[config.mk]
export PLATFORM = asap7
export DESIGN_NAME = sdiv_ctrl
export DESIGN_NICKNAME = d
export VERILOG_FILES = /design/src/rtl/sdiv_pkg.sv /design/src/rtl/sdiv_step.sv /design/src/rtl/sdiv_ctrl.sv
export SDC_FILE = /design/constraint.sdc
export NUM_CORES = 1
export LEC_CHECK = 0
export BUFFER_PORTS_ARGS = -buffer_cell BUFx2_ASAP7_75t_R
export CAP_MARGIN = 40
export CORE_MARGIN = 1.2
export CORE_UTILIZATION = 50
export CORNER = TC
export CTS_BUF_LIST = BUFx2_ASAP7_75t_R
export CTS_CLUSTER_DIAMETER = 40
export DETAILED_ROUTE_END_ITERATION = 12
export PLACE_DENSITY_LB_ADDON = 0.25
export SYNTH_ARGS = -nofsm -noshare
export SYNTH_HDL_FRONTEND = slang
export SYNTH_SLANG_ARGS = --single-unit
[constraint.sdc]
# times in ps, capacitances in fF
create_clock -name clk -period 291 [get_ports clk]
set_input_delay 14.55 -clock clk [delete_from_list [all_inputs] [get_ports clk]]
set_output_delay 14.55 -clock clk [all_outputs]
set_load 1 [all_outputs]
[src/rtl/sdiv_pkg.sv]
// Shared definitions for the iterative signed-division sequencer.
// Holds the FSM state encoding and the default operand sizing.
package sdiv_pkg;

  localparam int SDIV_DATA_W = 8;
  localparam int SDIV_CNT_W  = 4;

  localparam logic [SDIV_DATA_W-1:0] MIN_VAL = SDIV_DATA_W'(1 << (SDIV_DATA_W - 1));

  typedef enum logic [1:0] {
    S_IDLE = 2'd0,
    S_PREP = 2'd1,
    S_ITER = 2'd2,
    S_FIX  = 2'd3
  } state_t;

endpackage

[src/rtl/sdiv_step.sv]
// One restoring-division iteration: shift in the next dividend bit, trial
// subtract the divisor magnitude, keep the difference only if non-negative.
module sdiv_step
  import sdiv_pkg::*;
#(
  parameter int DATA_W = SDIV_DATA_W
) (
  input  logic [DATA_W-1:0] i_rem,
  input  logic              i_msb,
  input  logic [DATA_W-1:0] i_dmag,
  output logic [DATA_W-1:0] o_rem,
  output logic              o_qbit
);

  logic [DATA_W:0] w_shift;
  logic [DATA_W:0] w_diff;

  assign w_shift = {i_rem, i_msb};
  assign w_diff  = w_shift - {1'b0, i_dmag};
  assign o_qbit  = (w_shift >= {1'b0, i_dmag});
  // The kept value is always below the divisor magnitude, so it fits DATA_W bits.
  assign o_rem   = DATA_W'(o_qbit ? w_diff : w_shift);

endmodule

[src/rtl/sdiv_ctrl.sv]
// Non-pipelined signed-division sequencer: IDLE -> PREP -> ITER -> FIX -> IDLE.
// Works on magnitudes, then restores signs so quotient truncates toward zero.
//   state | meaning
//   IDLE  | waiting for start, results held
//   PREP  | take magnitudes and signs, arm counter
//   ITER  | DATA_W restoring steps
//   FIX   | apply signs and special cases, pulse done
module sdiv_ctrl
  import sdiv_pkg::*;
#(
  parameter int DATA_W = SDIV_DATA_W,
  parameter int CNT_W  = SDIV_CNT_W
) (
  input  logic              clk,
  input  logic              rst,
  input  logic              start,
  input  logic [DATA_W-1:0] dividend,
  input  logic [DATA_W-1:0] divisor,
  output logic              busy,
  output logic              done,
  output logic [DATA_W-1:0] quotient,
  output logic [DATA_W-1:0] remainder,
  output logic              div_zero,
  output logic              overflow
);

  localparam logic [CNT_W-1:0]  CNT_LAST = CNT_W'(DATA_W - 1);
  localparam logic [DATA_W-1:0] MIN_W    = {1'b1, {(DATA_W-1){1'b0}}};

  state_t            r_state, w_next;
  logic [DATA_W-1:0] r_dvd, r_dvs, r_q, r_rem, r_dmag;
  logic [CNT_W-1:0]  r_cnt;
  logic              r_sign_q, r_sign_r, r_zero;
  logic              r_busy, r_done, r_dz, r_ovf;
  logic [DATA_W-1:0] r_quot, r_remo;
  logic [DATA_W-1:0] w_dvd_mag, w_dvs_mag, w_rem_next;
  logic              w_qbit;

  assign w_dvd_mag = r_dvd[DATA_W-1] ? -r_dvd : r_dvd;
  assign w_dvs_mag = r_dvs[DATA_W-1] ? -r_dvs : r_dvs;

  sdiv_step #(.DATA_W(DATA_W)) u_step (
    .i_rem  (r_rem),
    .i_msb  (r_q[DATA_W-1]),
    .i_dmag (r_dmag),
    .o_rem  (w_rem_next),
    .o_qbit (w_qbit)
  );

  always_ff @(posedge clk or posedge rst) begin
    if (rst) r_state <= S_IDLE;
    else     r_state <= w_next;
  end

  always_comb begin
    w_next = r_state;
    case (r_state)
      S_IDLE:  if (start) w_next = S_PREP;
      S_PREP:  w_next = (r_dvs == '0) ? S_FIX : S_ITER;
      S_ITER:  if (r_cnt == '0) w_next = S_FIX;
      S_FIX:   w_next = S_IDLE;
      default: w_next = S_IDLE;
    endcase
  end

  always_ff @(posedge clk or posedge rst) begin
    if (rst) begin
      r_dvd    <= '0;
      r_dvs    <= '0;
      r_q      <= '0;
      r_rem    <= '0;
      r_dmag   <= '0;
      r_cnt    <= '0;
      r_sign_q <= 1'b0;
      r_sign_r <= 1'b0;
      r_zero   <= 1'b0;
      r_busy   <= 1'b0;
      r_done   <= 1'b0;
      r_dz     <= 1'b0;
      r_ovf    <= 1'b0;
      r_quot   <= '0;
      r_remo   <= '0;
    end else begin
      r_done <= 1'b0;
      case (r_state)
        S_IDLE: begin
          if (start) begin
            r_dvd  <= dividend;
            r_dvs  <= divisor;
            r_busy <= 1'b1;
          end
        end
        S_PREP: begin
          r_sign_q <= r_dvd[DATA_W-1] ^ r_dvs[DATA_W-1];
          r_sign_r <= r_dvd[DATA_W-1];
          r_q      <= w_dvd_mag;
          r_dmag   <= w_dvs_mag;
          r_rem    <= '0;
          r_cnt    <= CNT_LAST;
          r_zero   <= (r_dvs == '0);
        end
        S_ITER: begin
          r_q   <= {r_q[DATA_W-2:0], w_qbit};
          r_rem <= w_rem_next;
          r_cnt <= r_cnt - 1'b1;
        end
        S_FIX: begin
          r_busy <= 1'b0;
          r_done <= 1'b1;
          r_dz   <= r_zero;
          // MIN / -1 needs no special arithmetic: the magnitude wraps back to MIN.
          r_ovf  <= !r_zero && (r_dvd == MIN_W) && (r_dvs == '1);
          if (r_zero) begin
            r_quot <= '1;
            r_remo <= r_dvd;
          end else begin
            r_quot <= r_sign_q ? -r_q : r_q;
            r_remo <= r_sign_r ? -r_rem : r_rem;
          end
        end
        default: ;
      endcase
    end
  end

  assign busy      = r_busy;
  assign done      = r_done;
  assign quotient  = r_quot;
  assign remainder = r_remo;
  assign div_zero  = r_dz;
  assign overflow  = r_ovf;

endmodule

==> metrics.md, run 1 <==
| Metric | Value |
|---|---|
| CTS HTree Levels | `3` |
| Post-detailed-route DRC marker count | `0` |
| Worst-Margin Slew | `104 ps` |
| Setup WS post-layout | `-13.0 ps` |
| Post-synthesis sequential area ratio | `42.2%` |
| Later-pin clock latency in the skew report | `65 ps` |
| Leakage power total | `54.3 nW` |
| Crit share post-route | `104%` |
| Grt total ovfl | `0` |
| Worst clock skew on the final layout | `5.89 ps` |
| Fraction of the mapped netlist area in compound gates | `24.5%` |
| Result of the run | `complete, but fails checks` |
| #FFs+latches synth | `69` |
| Half-perimeter wire length of the detailed placement result | `911 um` |
| Number of optimization iterations in the first detailed-route pass | `4` |
| Peak fanout along the critical path | `7` |
| Number of sinks driven by the clock tree | `69` |
| Required time of the critical path | `338 ps` |
| Fraction of power consumed by the clock network | `6.5%` |
| R2R cell count | `8` |
| Antenna viol nets, final | `0` |
| Proportion of layout cells with a drive suffix above 1 | `43.1%` |
| Quantity of I/O buffers inserted on ports | `38` |
| Combinational family with the most area after synthesis | `compound AO/OA/AOI/OAI gates` |
| Worst slack at placement | `-6.94 ps` |
| CP Depth | `8` |
| Vias per cell | `6.44` |
| Count of final max-slew check failures | `0` |
| Max-capacitance violation count | `0` |
| Share of the core filled with cells | `65.6%` |
| DRT Wirelength | `1220 um` |
| Synth Warn # | `1` |
| Clock tree from TritonCTS | `built` |
| Logic gate share of total power | `66.2%` |
| Cells taking the most area after synthesis | `DFFASRHQNx1_ASAP7_75t_R, AO21x1_ASAP7_75t_R, XNOR2x2_ASAP7_75t_R, OA21x2_ASAP7_75t_R, NAND2x1_ASAP7_75t_R` |
| Count of different cell masters after synthesis | `38` |
| Layout overhead on the synthesized area | `26.4%` |
| Post-layout min period | `304 ps` |
| Predominant post-synthesis flop cell | `DFFASRHQNx1_ASAP7_75t_R` |
| Crit path from | `r_q[7]$_DFFE_PP0P_` |
| Vias in the first global route | `4205` |
| Number of cells produced by synthesis | `429` |
| Worst voltage drop across the vdd grid | `12.5 mV` |
| Post-synthesis share of cell area spent on and, or, nand and nor gates | `15.1%` |
| Avg Inst Size Synth | `0.145 um2` |
| Arr. time, crit path | `351 ps` |
| Worst Path Buf+Inv | `1` |
| Crit-path cells | `XNOR2x2, AND5x2, NAND2x1, OA211x2, OAI21x1, BUFx6f, AO21x1, AO32x2` |
| Critical hold path startpoint | `start` |
| Worst Hold Depth | `4` |
| Starting density of the core | `51.9%` |
| Filler Cells Inserted | `624` |
| Yosys top cell area share | `42.2%` |
| Fmax achieved | `3290 MHz` |
| Number of hold violations in the final report | `0` |
| Global-route usage over all layers | `8.53%` |
| Path class of the lowest-slack min-delay path | `in2reg` |
| Post-synth ARST share | `100%` |
| Yosys top cell by area | `DFFASRHQNx1_ASAP7_75t_R` |
| Routability cong. | `0.593` |
| Number of clock buffers inserted by TritonCTS | `9` |
| ANT cells | `0` |
| Cell area after technology mapping | `62.0 um2` |
| Number of gates resized after CTS | `0` |
| Relative contribution of sequential cells to total power | `27.3%` |
| Kind of critical path | `reg2reg` |
| Relative max-transition margin | `67.6%` |
| Longest Clk Path Bufs | `2` |
| End point of the most critical hold path | `r_state[0]$_DFFE_PP0P_` |
| Initial drt markers | `88` |
| Pin count of the biggest net entering global routing | `47` |
| Global-route wire length before repair | `2030 um` |
| Total die area | `183 um2` |
| Switching power | `0.000826 W` |
| Post-synthesis xor/xnor area fraction | `9.64%` |
| Highest-count cells in the layout ignoring fill and taps | `BUFx2_ASAP7_75t_R, DFFASRHQNx1_ASAP7_75t_R, TIEHIx1_ASAP7_75t_R, BUFx3_ASAP7_75t_R` |
| Post-route setup TNS | `-84.5 ps` |
| Adder-cell share of the synthesized area | `0.964%` |
| Die width | `13.5 um` |
| Clock transition at the registers of the reported paths | `34 ps` |
| Type of origin of the critical path | `flop` |
| End of the worst register-to-register path | `r_rem[2]$_DFFE_PP0P_` |
| Ports placed on the boundary | `39` |
| Setup slack on the worst flop-to-flop path | `-13 ps` |
| Power density normalized to cell area | `27100 mW/mm2` |
| CP max stage delay | `75 ps` |
| Row cnt | `40` |
| Setup repair after global routing missed its margin | `yes` |
| Most common cell after layout, fill and taps aside | `BUFx2_ASAP7_75t_R` |
| Switching power as a share of total power | `38.9%` |
| Nets@finish | `653` |
| Die extent in y | `13.5 um` |
| CP Capture Type | `flop` |
| Endpoints failing setup | `9` |
| Clock tree root driver cell | `BUFx2_ASAP7_75t_R` |
| CP max stage cell | `DFFASRHQNx1_ASAP7_75t_R` |
| Average routed wire per standard cell | `1.70 um` |
| Core footprint | `120 um2` |
| Total number of vias | `4609` |
| Hold WS | `7.21 ps` |
| Category of cells accounting for the largest share of critical-path delay | `compound AO/OA/AOI/OAI gates` |
| Violated checks | `setup timing` |
| Startpoint of the worst-slack reg-to-reg timing path | `r_q[7]$_DFFE_PP0P_` |
| Internal power consumption | `0.00130 W` |
## kinds of logic (layout without fill, tap and decap cells)
family | after synthesis | in the layout
AOI/OAI and AO/OA | 139 | 139
xor gates and xnor gates | 37 | 37
adders and majority gates | 4 | 4
buffers and inverters | 80 | 219
DFF | 69 | 69
other | 1 | 69
and+or+nand+nor | 99 | 99
## layout make-up
type,count,area [um2],share of cell area (%)
sequential,69,26.2,33.4
inverter,53,2.41,3.07
clock inverter,3,0.204,0.260
tie,69,3.02,3.85
tap,80,2.33,2.98
timing repair buffer,152,12.3,15.7
multi-input combinational,279,31.1,39.7
clock buffer,11,0.802,1.02
## synthesized netlist by cell type, types with 5 or more instances
| library cell | instances |
|---|---|
| DFFASRHQNx1_ASAP7_75t_R | 69 |
| INVx1_ASAP7_75t_R | 49 |
| AO21x1_ASAP7_75t_R | 47 |
| NAND2x1_ASAP7_75t_R | 34 |
| OA21x2_ASAP7_75t_R | 30 |
| XNOR2x2_ASAP7_75t_R | 25 |
| BUFx2_ASAP7_75t_R | 21 |
| AND2x2_ASAP7_75t_R | 15 |
| AND3x1_ASAP7_75t_R | 15 |
| OA211x2_ASAP7_75t_R | 10 |
| OR3x1_ASAP7_75t_R | 10 |
| AOI21x1_ASAP7_75t_R | 9 |
| XOR2x2_ASAP7_75t_R | 9 |
| AO32x1_ASAP7_75t_R | 8 |
| OAI21x1_ASAP7_75t_R | 8 |
| AOI22x1_ASAP7_75t_R | 7 |
| OAI22x1_ASAP7_75t_R | 6 |
| OR2x2_ASAP7_75t_R | 6 |
| AND4x1_ASAP7_75t_R | 5 |
| AO22x1_ASAP7_75t_R | 5 |
| NAND3x1_ASAP7_75t_R | 5 |
| NOR2x1_ASAP7_75t_R | 5 |
## how the worst max path moves through the flow
stage / end / slack (ps)
floorplan: r_rem[2]$_DFFE_PP0P_ / -19
global placement: r_rem[6]$_DFFE_PP0P_ / -3
detailed placement: r_rem[2]$_DFFE_PP0P_ / -7
CTS: r_rem[2]$_DFFE_PP0P_ / -12
global route: r_rem[6]$_DFFE_PP0P_ / -21
finish: r_rem[2]$_DFFE_PP0P_ / -13
## power by group through the flow
stage	Combinational (W)	Clock, W	Sequential, W
after floorplan	0.00106	0	0.000593
after global routing	0.00147	0.000149	0.000588
final	0.00141	0.000137	0.000579
after global placement	0.00132	0	0.000586
after CTS	0.00140	0.000139	0.000579
after detailed placement	0.00134	0	0.000589
## worst reg2reg max path, delay by kind of cell (launching register included)
kind	cells	stage delay, ps
AO/OA/AOI/OAI	4	100
XOR/XNOR	1	37
buffers and inverters	1	26
flip-flops	1	75
AND/OR/NAND/NOR	2	49
## layer usage
layer  track usage (%)  wire (um)  vias to the layer above
M1                   -          -                     1790
M2                19.7        461                     2557
M3                17.2        617                      240
M4                2.76        116                       22
M5                2.07         22                        0
M6                   0          0                        0
M7                   0          0                        -
## flip-flops by register name (all words and copies together) (netlist names)
name and cells:
r_cnt 4, done 1, r_zero 1, r_sign_r 1
busy 1, remainder 8, r_dvd 8, overflow 1
quotient 8, div_zero 1, r_state 2, r_dvs 8
r_q 8, r_dmag 8, r_rem 8, r_sign_q 1
## repair_timing
action | CTS | global route
setup buffers | 4 | 1
hold endpoints to repair | 39 | 0
gates cloned | 0 | 0
pin swaps | 9 | 7
endpoints found under the setup margin | 9 | 9
hold buffers | 52 | 0
## through the flow
step	total power (W)	instances	area [um2]
after global placement	0.00191	645	73.1
after detailed placement	0.00193	645	73.1
after CTS	0.00212	715	78.3
after global routing	0.00220	716	78.4
final	0.00212	716	78.4
after floorplan	0.00165	497	65.0
No activity file was read; power rests on OpenSTA's default activity.
==> inputs of run 2 (changes only) <==
- clock period: 291 -> 320 ps (I/O delays scaled with it)
==> run 2 against run 1 <==
The run now ends clean; final area decreased by 2.5%; sequential share of layout area increased by 0.87 points; cell count decreased by 3.1%; clock skew increased by 0.42 ps; clock power decreased by 7%; largest power group unchanged; global-route usage decreased by 0.20 points; critical endpoint is now r_rem[0]$_DFFE_PP0P_; sequential power decreased by 6.2%.
==> metrics.md, run 2 (synthesized netlist as in run 1, its figures left out) <==
| Metric | Value |
|---|---|
| Result of the run | `complete, no violations` |
| Fmax achieved | `3210 MHz` |
| Routed wl M3 | `601 um` |
| Initial drt markers | `114` |
| Total number of vias | `4523` |
| Arr. time, crit path | `356 ps` |
| Global-route wire length before repair | `1980 um` |
| Setup repair after global routing missed its margin | `no` |
| Type of origin of the critical path | `flop` |
| M4 Wirelength | `115 um` |
| Max-capacitance violation count | `0` |
| Layout Cells excl Fill | `694` |
| ANT cells | `0` |
| Required time of the critical path | `365 ps` |
| Clock transition at the registers of the reported paths | `37 ps` |
| Starting density of the core | `51.9%` |
| Worst clock skew on the final layout | `6.31 ps` |
| Vias per cell | `6.52` |
| Layout overhead on the synthesized area | `23.2%` |
| GRT M3 Usage | `16.9%` |
| Fraction of M2 tracks used by global routing | `19.6%` |
| Post-detailed-route DRC marker count | `0` |
| Crit-path cells | `XNOR2x2, AND3x1, NAND2x1, OA211x2, OAI21x1, BUFx3, AO21x1, AO32x1` |
| Power density normalized to cell area | `24300 mW/mm2` |
| Number of sinks driven by the clock tree | `69` |
| CP max stage cell | `DFFASRHQNx1_ASAP7_75t_R` |
| Later-pin clock latency in the skew report | `65 ps` |
| Worst-Margin Slew | `124 ps` |
| M4 GRT Util | `2.38%` |
| Grt total ovfl | `0` |
| Highest-count cells in the layout ignoring fill and taps | `BUFx2_ASAP7_75t_R, DFFASRHQNx1_ASAP7_75t_R, TIEHIx1_ASAP7_75t_R, INVx1_ASAP7_75t_R, AO21x1_ASAP7_75t_R` |
| Nets@finish | `630` |
| Most common cell after layout, fill and taps aside | `BUFx2_ASAP7_75t_R` |
| DRT Wirelength | `1200 um` |
| Row cnt | `40` |
| Clock tree from TritonCTS | `built` |
| Vias in the first global route | `4160` |
| Kind of critical path | `reg2reg` |
| Peak fanout along the critical path | `6` |
| Crit share post-route | `97.2%` |
| Core footprint | `120 um2` |
| Average routed wire per standard cell | `1.72 um` |
| Routability cong. | `0.584` |
| Global-route usage over all layers | `8.33%` |
| Path class of the lowest-slack min-delay path | `in2reg` |
| Leakage power total | `51.8 nW` |
| Hold WS | `5.86 ps` |
| Total power consumption of the routed design | `0.00186 W` |
| Post-layout min period | `311 ps` |
| Longest Clk Path Bufs | `2` |
| Quantity of I/O buffers inserted on ports | `38` |
| Count of final max-slew check failures | `0` |
| Die width | `13.5 um` |
| Number of clock buffers inserted by TritonCTS | `9` |
| Share of the core filled with cells | `63.9%` |
| CTS HTree Levels | `3` |
| Routed M2 length | `457 um` |
| Pin count of the biggest net entering global routing | `70` |
| Number of optimization iterations in the first detailed-route pass | `4` |
| Worst voltage drop across the vdd grid | `11.4 mV` |
| Endpoints failing setup | `0` |
| Placed instance count | `629` |
| Clock tree root driver cell | `BUFx2_ASAP7_75t_R` |
| Die extent in y | `13.5 um` |
| Half-perimeter wire length of the detailed placement result | `871 um` |
| Highest-utilization routing layer at the global route stage | `M2` |
| CP max stage delay | `81 ps` |
| Antenna viol nets, final | `0` |
| Post-route setup TNS | `0 ps` |
| Number of hold violations in the final report | `0` |
| Relative max-transition margin | `61.3%` |
| Total die area | `183 um2` |
| Ports placed on the boundary | `39` |
| CP Capture Type | `flop` |
| Proportion of layout cells with a drive suffix above 1 | `40.9%` |
run 2: cell types whose count changed in the layout (fill, tap and decap cells not counted):
cell | previous run | this run
BUFx2_ASAP7_75t_R | 101 | 97
BUFx3_ASAP7_75t_R | 56 | 36
BUFx6f_ASAP7_75t_R | 6 | 5
INVx1_ASAP7_75t_R | 47 | 48
INVx2_ASAP7_75t_R | 8 | 9
INVx3_ASAP7_75t_R | 0 | 1
INVx4_ASAP7_75t_R | 1 | 0
INVx5_ASAP7_75t_R | 0 | 1
run 2: through the flow:
stage	worst slack (ps)	cell area (um2)
after floorplan	1.64	65.0
after global placement	20.7	71.7
after detailed placement	14.5	71.7
after CTS	10.3	76.2
after global routing	3.24	76.4
final	8.85	76.4
run 2: final timing paths:
kind | startpoint | to | slack [ps] | depth (start not counted)
max | r_rem[4]$_DFFE_PP0P_ | r_rem[0]$_DFFE_PP0P_ | 9 | 8
min | start | r_state[0]$_DFFE_PP0P_ | 6 | 4
max reg2reg | r_rem[4]$_DFFE_PP0P_ | r_rem[0]$_DFFE_PP0P_ | 9 | 8
min reg2reg | overflow$_DFFE_PP0P_ | overflow$_DFFE_PP0P_ | 55 | 1
max in group asynchronous | rst | r_dvs[4]$_DFFE_PP0P_ | 262 | 5
min in group asynchronous | rst | quotient[3]$_DFFE_PP0P_ | 14 | 5
run 2: metal layers:
| metal | up-vias | share of wire [%] |
|---|---|---|
| M7 | - | 0 |
| M2 | 2501 | 38 |
| M1 | 1745 | - |
| M3 | 253 | 50 |
| M6 | 0 | 0 |
| M4 | 24 | 9.6 |
| M5 | 0 | 1.7 |
run 2: cell type report:
cell class | count | area (um2)
Clock buffer | 9 | 0.656
Clock inverter | 6 | 0.408
Fill cell | 593 | 43.2
Inverter | 53 | 2.39
Multi-Input combinational cell | 279 | 31.1
Sequential cell | 69 | 26.2
Tap cell | 80 | 2.33
Tie cell | 69 | 3.02
Timing Repair Buffer | 129 | 10.3
run 2: critical path: cells and delay by family (launching register included):
| family | cells | cell delay, ps |
|---|---|---|
| AO/OA/AOI/OAI | 4 | 101 |
| flip-flops | 1 | 81 |
| XOR/XNOR | 1 | 37 |
| AND/OR/NAND/NOR | 2 | 41 |
| buffers and inverters | 1 | 28 |
run 2: repair_timing:
action                                 4_1_cts  5_1_grt
setup buffers                                0        0
hold buffers                                48        2
resized for setup                            0        0
endpoints found under the hold margin       85        2
run 2: power by group:
| group | internal [W] | switching [W] | leakage, nW |
|---|---|---|---|
| logic | 0.000664 | 0.000523 | 38.5 |
| registers | 0.000421 | 0.000122 | 12.2 |
| clock network | 0.0000346 | 0.0000925 | 1.02 |
| total | 0.00112 | 0.000738 | 51.8 |
==> inputs of run 3 (changes only) <==
- ABC_AREA: unset -> 1
==> run 3 against run 2 <==
Sequential cell count is the same; final area grew 3.5%; hold slack gained 4.0 ps; global-route usage grew 0.21 points; critical path depth grew 2; synthesized cell count grew 13%; synthesized area grew 4.0%; cell count grew 8.4%; clock skew grew 0.57 ps; sequential power grew 3%; core utilization shrank 0.62 points; critical endpoint unchanged.
==> metrics.md, run 3 <==
| Metric | Value |
|---|---|
| CTS HTree Levels | `3` |
| Type of origin of the critical path | `flop` |
| Number of cells produced by synthesis | `483` |
| Yosys top cell by area | `DFFASRHQNx1_ASAP7_75t_R` |
| Layout overhead on the synthesized area | `22.5%` |
| Count of different cell masters after synthesis | `33` |
| Total power consumption of the routed design | `0.00197 W` |
| Later-pin clock latency in the skew report | `67 ps` |
| Post-synth ARST share | `100%` |
| Cells taking the most area after synthesis | `DFFASRHQNx1_ASAP7_75t_R, NOR2x1_ASAP7_75t_R, AO21x1_ASAP7_75t_R, OAI21x1_ASAP7_75t_R, NAND2x1_ASAP7_75t_R` |
| Predominant post-synthesis flop cell | `DFFASRHQNx1_ASAP7_75t_R` |
| Nets@finish | `685` |
| Number of sinks driven by the clock tree | `69` |
| Proportion of layout cells with a drive suffix above 1 | `29.4%` |
| Count of final max-slew check failures | `0` |
| Core footprint | `125 um2` |
| Layout Cells excl Fill | `752` |
| Crit share post-route | `95.1%` |
| DRT Wirelength | `1270 um` |
| Grt total ovfl | `0` |
| Placed cell areas | `74.2 um2` |
| Global-route wire length before repair | `2130 um` |
| Startpoint of the worst-slack reg-to-reg timing path | `r_rem[1]$_DFFE_PP0P_` |
| Post-layout min period | `304 ps` |
| Internal power consumption | `0.00106 W` |
| Post-synthesis sequential area ratio | `40.5%` |
| Average routed wire per standard cell | `1.69 um` |
| Relative contribution of sequential cells to total power | `28.4%` |
| Synth cell count leaders | `NOR2x1_ASAP7_75t_R, DFFASRHQNx1_ASAP7_75t_R, INVx1_ASAP7_75t_R` |
| Avg Inst Size Synth | `0.134 um2` |
| Quantity of I/O buffers inserted on ports | `38` |
| Half-perimeter wire length of the detailed placement result | `977 um` |
| Fmax achieved | `3290 MHz` |
| Arr. time, crit path | `350 ps` |
| Total number of vias | `4705` |
| Pin count of the biggest net entering global routing | `37` |
| Count of buffers added by post-CTS timing repair for setup | `0` |
| Setup repair after global routing missed its margin | `no` |
| Path class of the lowest-slack min-delay path | `in2async` |
| Logic gate share of total power | `65.0%` |
| Power density normalized to cell area | `24900 mW/mm2` |
| Vias in the first global route | `4273` |
| Synth Warn # | `1` |
| Clock transition at the registers of the reported paths | `35 ps` |
| #FFs+latches synth | `69` |
| Most common cell after layout, fill and taps aside | `BUFx2_ASAP7_75t_R` |
| Filler Cells Inserted | `650` |
| Routability cong. | `0.591` |
| Highest-count cells in the layout ignoring fill and taps | `BUFx2_ASAP7_75t_R, NOR2x1_ASAP7_75t_R, DFFASRHQNx1_ASAP7_75t_R, TIEHIx1_ASAP7_75t_R, INVx1_ASAP7_75t_R` |
| Result of the run | `complete, no violations` |
| Die extent in y | `13.8 um` |
| Category of cells accounting for the largest share of critical-path delay | `flip-flops` |
| Cell area after technology mapping | `64.5 um2` |
| Fraction of power consumed by the clock network | `6.6%` |
| Worst clock skew on the final layout | `6.88 ps` |
| Setup slack on the worst flop-to-flop path | `16 ps` |
| Number of optimization iterations in the first detailed-route pass | `3` |
| Worst Path Buf+Inv | `3` |
| Global-route usage over all layers | `8.54%` |
| Placed instance count | `685` |
| Switching power as a share of total power | `46.3%` |
| Die width | `13.8 um` |
| Endpoints failing setup | `0` |
| Post-detailed-route DRC marker count | `0` |
| Number of gates resized after CTS | `0` |
| Longest Clk Path Bufs | `2` |
| Total die area | `189 um2` |
| Number of hold violations in the final report | `0` |
| R2R cell count | `10` |
| Kind of critical path | `reg2reg` |
| Row cnt | `41` |
| Post-CTS Hold Buffers | `51` |
| Top cell by count, worst path | `AOI21x1_ASAP7_75t_R` |
| Initial drt markers | `37` |
| CP Capture Type | `flop` |
| End of the worst register-to-register path | `r_rem[0]$_DFFE_PP0P_` |
| CP max stage cell | `DFFASRHQNx1_ASAP7_75t_R` |
| Worst voltage drop across the vdd grid | `11.5 mV` |
| Post-route setup TNS | `0 ps` |
| Ports placed on the boundary | `39` |
| Starting density of the core | `51.7%` |
| CP max stage delay | `93 ps` |
| Relative max-transition margin | `50.7%` |
| Vias per cell | `6.26` |
| Crit-path cells | `INVx5, NAND2x2, AND2x4, AOI21x1, AOI21x1, INVx2, AOI21x1, BUFx3, OAI21x1, OAI21x1` |
| ANT cells | `0` |
| Switching power | `0.000913 W` |
| Cell with the most instances after synthesis | `NOR2x1_ASAP7_75t_R` |
| Total non-filler cell area in the finished layout | `79.1 um2` |
| Yosys top cell area share | `40.5%` |
| Clock tree from TritonCTS | `built` |
| Worst-Margin Slew | `158 ps` |
| Number of clock buffers inserted by TritonCTS | `9` |
| Leakage power total | `50.5 nW` |
| Antenna viol nets, final | `0` |
| Clock tree root driver cell | `BUFx2_ASAP7_75t_R` |
| Required time of the critical path | `366 ps` |
| Max-capacitance violation count | `0` |
| Peak fanout along the critical path | `5` |
-- run 3: cell types whose count changed in the layout (fill, tap and decap cells not counted), moves of 8 or more --
cell	delta
NOR2x1_ASAP7_75t_R	+70
OAI21x1_ASAP7_75t_R	+25
INVx1_ASAP7_75t_R	+18
XNOR2x2_ASAP7_75t_R	-17
OA21x2_ASAP7_75t_R	-13
OA211x2_ASAP7_75t_R	-10
AND2x2_ASAP7_75t_R	-8
AOI21x1_ASAP7_75t_R	+8
-- run 3: worst register-to-register path, delay by kind of cell (launching register included) --
| kind | cells | stage delay [ps] |
|---|---|---|
| AOI/OAI and AO/OA | 5 | 85 |
| buffers and inverters | 3 | 60 |
| DFF | 1 | 93 |
| and+or+nand+nor | 2 | 45 |
-- run 3: final cells by class --
type                       count  area (um2)  share of cell area (%)
timing repair buffer         119        9.17                    11.6
inverter                      74        3.44                    4.35
clock buffer                  11       0.802                    1.01
tie                           69        3.02                    3.82
clock inverter                 5       0.335                   0.424
multi-input combinational    323        33.7                    42.7
sequential                    69        26.2                    33.1
tap                           82        2.39                    3.02
-- run 3: stage by stage --
stage	hold slack, ps	util (%)	setup WS [ps]
2_1_floorplan	23.9	-	17.2
3_3_place_gp	40.6	59.4	30.0
3_5_place_dp	40.7	59.4	23.1
4_1_cts	10.0	63.3	17.9
5_1_grt	5.60	63.3	5.39
6_report	9.85	63.3	15.8
-- run 3: metal layers --
layer	wire [um]	vias up	track usage, %
M7	0	-	0
M6	0	0	0
M5	22	0	2.15
M4	126	26	2.08
M3	623	254	16.4
M2	498	2563	21.2
M1	-	1862	-
-- run 3: worst max-delay path by stage --
stage / startpoint / end / depth (start not counted)
4_1_cts: r_rem[1]$_DFFE_PP0P_ / r_rem[0]$_DFFE_PP0P_ / 10
3_5_place_dp: r_rem[1]$_DFFE_PP0P_ / r_rem[0]$_DFFE_PP0P_ / 10
3_3_place_gp: r_rem[1]$_DFFE_PP0P_ / r_rem[0]$_DFFE_PP0P_ / 10
2_1_floorplan: r_rem[0]$_DFFE_PP0P_ / r_rem[5]$_DFFE_PP0P_ / 9
5_1_grt: r_state[0]$_DFFE_PP0P_ / r_dmag[7]$_DFFE_PP0P_ / 5
6_report: r_rem[1]$_DFFE_PP0P_ / r_rem[0]$_DFFE_PP0P_ / 10
-- run 3: cell families (layout without fill, tap and decap cells) --
kind of cell             Yosys count  in the layout  share of synthesized area (%)
adder cells (fa/ha/maj)            1              1                          0.316
XOR/XNOR                          23             23                           5.74
AO/OA/AOI/OAI                    144            144                           24.0
flip-flops                        69             69                           40.5
buffers and inverters             90            209                           7.12
other                              1             69                         0.0678
AND/OR/NAND/NOR                  155            155                           22.2
-- run 3: power by group through the flow --
stage | combinational, W | clock (W) | sequential [W]
after floorplan | 0.00104 | 0 | 0.000549
after global placement | 0.00122 | 0 | 0.000567
after detailed placement | 0.00124 | 0 | 0.000569
after CTS | 0.00128 | 0.000132 | 0.000560
after global routing | 0.00135 | 0.000141 | 0.000570
final | 0.00128 | 0.000131 | 0.000560
